### src/rtl/forwarding_bypass_pkg.sv
// Shared types for the decode-stage operand bypass network.
// Struct data width follows FWD_XLEN; instantiate the top with XLEN equal to it.
package forwarding_bypass_pkg;

   localparam int unsigned FWD_XLEN = 32;
   localparam int unsigned FWD_AW   = 5;

   typedef struct packed {
      logic                valid;
      logic [FWD_AW-1:0]   waddr;
      logic [FWD_XLEN-1:0] wdata;
   } forwarding_hist_type;

   typedef struct packed {
      logic                wren;
      logic [FWD_AW-1:0]   waddr;
      logic                wvalid;
      logic [FWD_XLEN-1:0] wdata;
   } forwarding_src_type;

   // x0 is hardwired to zero and never acts as a producer.
   function automatic logic addr_match(input logic en, input logic [FWD_AW-1:0] src,
                                       input logic [FWD_AW-1:0] rd);
      return en && (src == rd) && (src != '0);
   endfunction

endpackage

### src/rtl/forwarding_select.sv
// One read port's priority mux: EX > MEM > history[0..N-1] > regfile, plus blocked flag.
import forwarding_bypass_pkg::*;

module forwarding_select #(
   parameter int unsigned HIST_DEPTH = 2
) (
   input  logic                                 rd_en,
   input  logic [FWD_AW-1:0]                    rd_addr,
   input  logic [FWD_XLEN-1:0]                  rf_rdata,
   input  logic                                 flush,
   input  forwarding_src_type                   ex_src,
   input  forwarding_src_type                   mem_src,
   input  forwarding_hist_type [HIST_DEPTH-1:0] hist,
   output logic [FWD_XLEN-1:0]                  data_out,
   output logic                                 fwd_hit,
   output logic                                 blocked
);

   logic found;

   always_comb begin
      data_out = '0;
      fwd_hit  = 1'b0;
      blocked  = 1'b0;
      found    = 1'b0;
      if (rd_en && (rd_addr != '0)) begin
         if (!flush && addr_match(ex_src.wren, ex_src.waddr, rd_addr)) begin
            data_out = ex_src.wdata;
            fwd_hit  = 1'b1;
            blocked  = !ex_src.wvalid;
         end else if (!flush && addr_match(mem_src.wren, mem_src.waddr, rd_addr)) begin
            data_out = mem_src.wdata;
            fwd_hit  = 1'b1;
            blocked  = !mem_src.wvalid;
         end else begin
            // History entries are always complete, so they never block.
            for (int h = 0; h < int'(HIST_DEPTH); h++) begin
               if (!found && addr_match(hist[h].valid, hist[h].waddr, rd_addr)) begin
                  data_out = hist[h].wdata;
                  fwd_hit  = 1'b1;
                  found    = 1'b1;
               end
            end
            if (!found) begin
               data_out = rf_rdata;
            end
         end
      end
   end

endmodule

### src/rtl/forwarding_bypass.sv
// Decode-stage operand bypass: NREAD ports fed from EX, MEM, WB history and regfile.
// Optional FORWARDING_PERF_EN adds stall and forward-count performance counters.
import forwarding_bypass_pkg::*;

module forwarding_bypass #(
   parameter int unsigned XLEN       = FWD_XLEN,
   parameter int unsigned NREAD      = 2,
   parameter int unsigned HIST_DEPTH = 2
) (
   input  logic                    clock,
   input  logic                    reset,
   input  logic [NREAD-1:0]        rd_en,
   input  logic [NREAD*5-1:0]      rd_addr,
   input  logic [NREAD*XLEN-1:0]   rf_rdata,
   input  logic                    ex_wren,
   input  logic [4:0]              ex_waddr,
   input  logic                    ex_wvalid,
   input  logic [XLEN-1:0]         ex_wdata,
   input  logic                    mem_wren,
   input  logic [4:0]              mem_waddr,
   input  logic                    mem_wvalid,
   input  logic [XLEN-1:0]         mem_wdata,
   input  logic                    wb_wren,
   input  logic [4:0]              wb_waddr,
   input  logic [XLEN-1:0]         wb_wdata,
   input  logic                    flush,
`ifdef FORWARDING_PERF_EN
   output logic [31:0]             perf_stall_cnt,
   output logic [31:0]             perf_fwd_cnt,
`endif
   output logic [NREAD*XLEN-1:0]   data_out,
   output logic [NREAD-1:0]        fwd_hit,
   output logic                    stall
);

   forwarding_src_type                   ex_src;
   forwarding_src_type                   mem_src;
   forwarding_hist_type                  hist_in;
   forwarding_hist_type [HIST_DEPTH-1:0] hist_q;
   logic [NREAD-1:0]                     blocked;

   always_comb begin
      ex_src  = '{wren: ex_wren,  waddr: ex_waddr,  wvalid: ex_wvalid,  wdata: ex_wdata};
      mem_src = '{wren: mem_wren, waddr: mem_waddr, wvalid: mem_wvalid, wdata: mem_wdata};
      hist_in = '0;
      if (wb_wren && (wb_waddr != '0)) begin
         hist_in = '{valid: 1'b1, waddr: wb_waddr, wdata: wb_wdata};
      end
   end

   // Index 0 is the newest commit; the oldest entry falls off the end.
   always_ff @(posedge clock or negedge reset) begin
      if (!reset) begin
         hist_q <= '0;
      end else begin
         hist_q[0] <= hist_in;
         for (int h = 1; h < int'(HIST_DEPTH); h++) begin
            hist_q[h] <= hist_q[h-1];
         end
      end
   end

   for (genvar i = 0; i < int'(NREAD); i++) begin : g_port
      forwarding_select #(
         .HIST_DEPTH (HIST_DEPTH)
      ) u_select (
         .rd_en    (rd_en[i]),
         .rd_addr  (rd_addr[5*i +: 5]),
         .rf_rdata (rf_rdata[XLEN*i +: XLEN]),
         .flush    (flush),
         .ex_src   (ex_src),
         .mem_src  (mem_src),
         .hist     (hist_q),
         .data_out (data_out[XLEN*i +: XLEN]),
         .fwd_hit  (fwd_hit[i]),
         .blocked  (blocked[i])
      );
   end

   assign stall = |blocked;

`ifdef FORWARDING_PERF_EN
   logic [31:0] fwd_inc;

   always_comb begin
      fwd_inc = '0;
      for (int i = 0; i < int'(NREAD); i++) begin
         fwd_inc = fwd_inc + {31'd0, fwd_hit[i] & ~stall};
      end
   end

   always_ff @(posedge clock or negedge reset) begin
      if (!reset) begin
         perf_stall_cnt <= '0;
         perf_fwd_cnt   <= '0;
      end else begin
         perf_stall_cnt <= perf_stall_cnt + {31'd0, stall};
         perf_fwd_cnt   <= perf_fwd_cnt + fwd_inc;
      end
   end
`endif

endmodule

### config.mk
export PLATFORM = ihp-sg13g2
export DESIGN_NAME = forwarding_bypass
export DESIGN_NICKNAME = d
export VERILOG_FILES = /design/src/rtl/forwarding_bypass_pkg.sv /design/src/rtl/forwarding_select.sv /design/src/rtl/forwarding_bypass.sv
export SDC_FILE = /design/constraint.sdc
export NUM_CORES = 1
export LEC_CHECK = 0
export BUFFER_PORTS_ARGS = -buffer_cell sg13g2_buf_2
export CAP_MARGIN = 10
export CORE_AREA = 35 35 227 230
export DETAILED_ROUTE_END_ITERATION = 8
export DIE_AREA = 0 0 262 265
export GPL_ROUTABILITY_DRIVEN = 0
export PLACE_DENSITY = 0.58
export RECOVER_POWER = 25
export SYNTH_ARGS = -nofsm -noshare
export SYNTH_HDL_FRONTEND = slang
export SYNTH_HIERARCHICAL = 1
export SYNTH_SLANG_ARGS = --single-unit
export TNS_END_PERCENT = 30
### constraint.sdc
create_clock -name clock -period 2 [get_ports clock]
set_input_delay 0.4 -clock clock [delete_from_list [all_inputs] [get_ports clock]]
set_output_delay 0.4 -clock clock [all_outputs]
set_load 0.05 [all_outputs]
* Word level (Yosys, flattened, before mapping)
Index checks and enable logic that the tools add are counted.
** Storage, ports and cells
- Register bits :: 76
- Output and inout port bits :: 67
- Word-level logic and storage cells :: 95
** Cells by class
- Eq/ne operators :: 8
- Muxes and demuxes :: 43
- Reduce and logical (&&, ||, !) cells :: 38
** Operators with widths (number)
- $mux W32 :: 12
- $eq A5 B5 Y1 :: 8
- $mux W38 :: 1
- $reduce_bool A5 Y1 :: 7
- $mux W1 :: 30
- $logic_and A1 B1 Y1 :: 25
- $logic_not A1 Y1 :: 5
- $reduce_or A2 Y1 :: 1

* Logic depth before layout (Yosys ltp)
- Depth in word-level cells :: 17
- Gate-level depth with buffers :: 8
- Gate-level depth less buffers :: 7

* Hierarchy
The synthesis kept the hierarchy.
** Modules (own cells, without submodules)
- forwarding_select :: instances 2, cells an instance 310, area an instance 3209.7 um2, sequential area each 0.0 um2
- forwarding_bypass :: instances 1, cells an instance 160, area an instance 4461.6 um2, sequential area each 3723.1 um2

* Least setup slack after synthesis
Ideal clock, no wire load.
- Path type :: input to output
- Start :: in rd_addr[3]
- End :: out data_out[22]
- Arrival time :: 1.479 ns
- Data required time :: 1.600 ns
- Path slack :: 0.121 ns
- Stages on the path :: 8
- Buffers on the path :: 2
- Cell sequence :: xor2_1 -> nor3_1 -> and4_1 -> buf_8 -> buf_8 -> a21oi_2 -> a21o_1 -> a21oi_1
** Between the ends
- Word-level cells in the longest chain between the ends :: 17
- Elaborated cells on any way between the ends :: 32
** Ends and longest elaborated chain
- start: declaration :: RTL line forwarding_bypass.sv:13 : input logic [NREAD*5-1:0] rd_addr,
- $eq A5 B5 Y1 :: RTL line forwarding_bypass_pkg.sv:24 : return en && (src == rd) && (src != '0);
- $logic_and A1 B1 Y1 (2 in a row) :: RTL line forwarding_bypass_pkg.sv:24
- $mux W1 :: RTL line forwarding_select.sv:38 : if (!found && addr_match(hist[h].valid, hist[h].waddr, rd_addr)) begin
- $mux W1 :: RTL line forwarding_select.sv:31 : end else if (!flush && addr_match(mem_src.wren, mem_src.waddr, rd_addr)) begin
- $mux W1 :: RTL line forwarding_select.sv:27 : if (!flush && addr_match(ex_src.wren, ex_src.waddr, rd_addr)) begin
- $mux W1 :: RTL line forwarding_select.sv:26 : if (rd_en && (rd_addr != '0)) begin
- $logic_not A1 Y1 :: RTL line forwarding_select.sv:38
- $logic_and A1 B1 Y1 :: RTL line forwarding_select.sv:38
- $mux W1 :: RTL line forwarding_select.sv:38
- $mux W1 :: RTL line forwarding_select.sv:31
- $mux W1 :: RTL line forwarding_select.sv:27
- $mux W1 :: RTL line forwarding_select.sv:26
- $mux W32 :: RTL line forwarding_select.sv:44 : if (!found) begin
- $mux W32 :: RTL line forwarding_select.sv:31
- $mux W32 :: RTL line forwarding_select.sv:27
- $mux W32 * :: RTL line forwarding_select.sv:26
- end: declaration :: RTL line forwarding_bypass.sv:31 : output logic [NREAD*XLEN-1:0] data_out,
Every way passes the cells marked *; elsewhere a longest branch is shown, timed or not. The select of a mux whose other input is x is not followed.

* Worst setup path after layout
- Start :: in rd_addr[8]
- End :: out data_out[39]
Same word-level chain as after synthesis.

==> impl_metrics.ini <==
[status]
status = finished with violations
violations = fanout limit, setup timing

[worst_setup_path]
r2r_cells = 0
path_cells = buf_2, nor4_2, buf_2, o21ai_1, nand4_1, buf_4, buf_4, o21ai_1, a21o_1, a21oi_1, buf_4
required_ps = 1600
cp_max_fo = 8
endpoint_kind = primary output
setup.worst_path.start_class = primary input
slowest_stage = nor4_2
slowest_delay_ps = 170
cpMostUsedCell = buf_4
r2r_end = hist_q[70]
criticalPathCategory = in -> out
crit_start = rd_addr[8]
reg2reg_from = hist_q[32]
reg2reg_slack_ps = 1630
worstPathArrival_ps = 1620
cp-endpoint = data_out[39]

[drt]
via_count = 7502
vias_per_cell = 6.45
route.detailed.drc = 0
initialDrtViolationCount = 500
wl_per_cell_um = 38.7
dr.pass1.iters = 4
ant_nets = 0
routed_wirelength_um = 45000

[global_route]
grt_usage = 0.0813
grt_pass1_vias = 7442
antenna_found_initial = 0
grt-ovfl-total = 0
grt_first_pass_wirelength_um = 61100
grt_max_degree = 17

[sta]
fanout_violations = 1
min_period_ps = 2020
setup_viol = 11
rsz0062_at_grt = yes
slew_headroom = 0.897
skew_ps = 2.90
period_share = 1.01
setup_slack_ps = -19.8
fmax_mhz = 495
finalHoldViolations = 0
slew_violations = 0
worst_pin_slew_ps = 258

[clock_network]
clock_path_buffers = 2
cts_buffers = 17
cts_root_buffer = buf_8
clk_pin_slew_ps = 30
cts_tree = done
h-tree-depth = 4
cts_sinks = 76
clk_latency_ps = 300
ctsHoldBuffers = 0

[logic_synthesis]
ys_top_cells_by_count = 207 x a21oi_1, 138 x o21ai_1, 94 x nand2_1
syn_inst = 780
yosysSeqAreaShare = 0.342
yosysMostFrequentCell = a21oi_1
syn_area_um2 = 10900
syn_area_per_cell_um2 = 13.9
synth.net_count = 975
synth_top_area_cell = dfrbpq_1
synth_cell_type_count = 28
synthTopCellsByArea = dfrbpq_1 34%, a21oi_1 17%, o21ai_1 12%
ys_warn_count = 5
ys_ff_latch = 76
synth_top_cell_area_share = 0.342
synth_ff_type = dfrbpq_1

[die]
core_um2 = 36200
die-area_um2 = 69400
initial_utilization = 0.301
ios = 262
rows = 50
chipWidth_um = 262
tap_cells = 0
die_y_um = 265

[layout]
largest_register_ffs = 76
fin_nets = 1356
drive_above_1_share = 0.413
fin_area_um2 = 16800
diodes = 0
syn_to_final_growth_pct = 54.0
regMostFlops = hist_q
final_cells = 1163
largestRegisters = hist_q x76

[pwr]
p_leak_uw = 1.37
ir_worst_vdd_mv = 9.85
total_power_uw = 4840
p_per_area_nw_per_um2 = 289

[placement]
placed_cell_area_um2 = 14400
portBuffers = 261
dp_hpwl_um = 37600
placed_cells = 1128

[worst_hold_path]
holdCritPathClass = reg -> reg

[job]
maxCapViolCount = 0
[per-layer routing]
metal,up-vias,routed length (um),part of all wire,GRT usage
Metal1,3602,-,-,-
Metal2,3649,22000,0.49,0.192
Metal3,249,20900,0.46,0.136
Metal4,2,2090,0.046,0.00309
Metal5,-,4,0.000089,0
[per-stage QoR]
stage          setup TNS, ps  setup slack (ps)  utilization  hold WS, ps
3_5_place_dp           -4710              -122        0.399          217
3_3_place_gp           -4090              -113        0.399          215
5_1_grt                -5620              -121        0.463          210
6_report                -106             -19.8        0.463          226
4_1_cts                 -267             -22.1        0.446          215
2_1_floorplan              0               121            -          206
[what timing repair did]
| action | CTS | global route |
|---|---|---|
| setup endpoints to repair | 66 | 67 |
| gates resized for setup | 132 | 78 |
| gates cloned | 0 | 0 |
| setup buffers | 10 | 5 |
| pin swaps | 14 | 21 |
[worst max-delay path: cells and delay by family]
family                 cells  cell delay [ps]
AOI/OAI and AO/OA          4              330
buffers and inverters      5              630
and+or+nand+nor            2              230
[cell type report]
cell class / count / area (um^2)
clock buffers: 17 / 749
fillers: 2200 / 19400
repair buffers: 438 / 5730
clock inverters: 4 / 21.8
inverters: 10 / 54.4
multi-input cells: 618 / 6470
flip-flops and latches: 76 / 3730
[report_power, final]
| part | internal, uW | total (uW) | switching [uW] |
|---|---|---|---|
| registers | 2140 | 2170 | 37.8 |
| logic | 438 | 946 | 508 |
| clock network | 1200 | 1720 | 515 |
[cells in the final DEF (no fill, tap or decap), types with 7 or more instances in the layout]
master	instances
buf_16	25
nand2_1	94
inv_1	14
dfrbpq_1	70
and2_1	8
o21ai_1	138
a21oi_1	155
and4_1	9
buf_1	73
buf_2	216
xor2_1	26
a21oi_2	72
buf_8	89
nor4_2	7
buf_4	52
a21o_1	64
nor3_2	7
[kinds of logic after synthesis]
group | after synthesis | share of synthesized area
xor gates and xnor gates | 32 | 0.0427
and+or+nand+nor | 157 | 0.129
DFF | 76 | 0.342
buffers and inverters | 86 | 0.0969
AOI/OAI and AO/OA | 429 | 0.389
[how the worst min path moves through the flow]
stage	from	endpoint	slack [ps]	cells past startpoint
floorplan	hist_q[0]	hist_q[38]	210	0
global placement	hist_q[11]	hist_q[49]	210	0
detailed placement	hist_q[13]	hist_q[51]	220	0
CTS	wb_wdata[8]	hist_q[8]	210	3
global route	wb_wdata[28]	hist_q[28]	210	3
finish	hist_q[24]	hist_q[62]	230	0
Power figures use the tool's default switching activity.
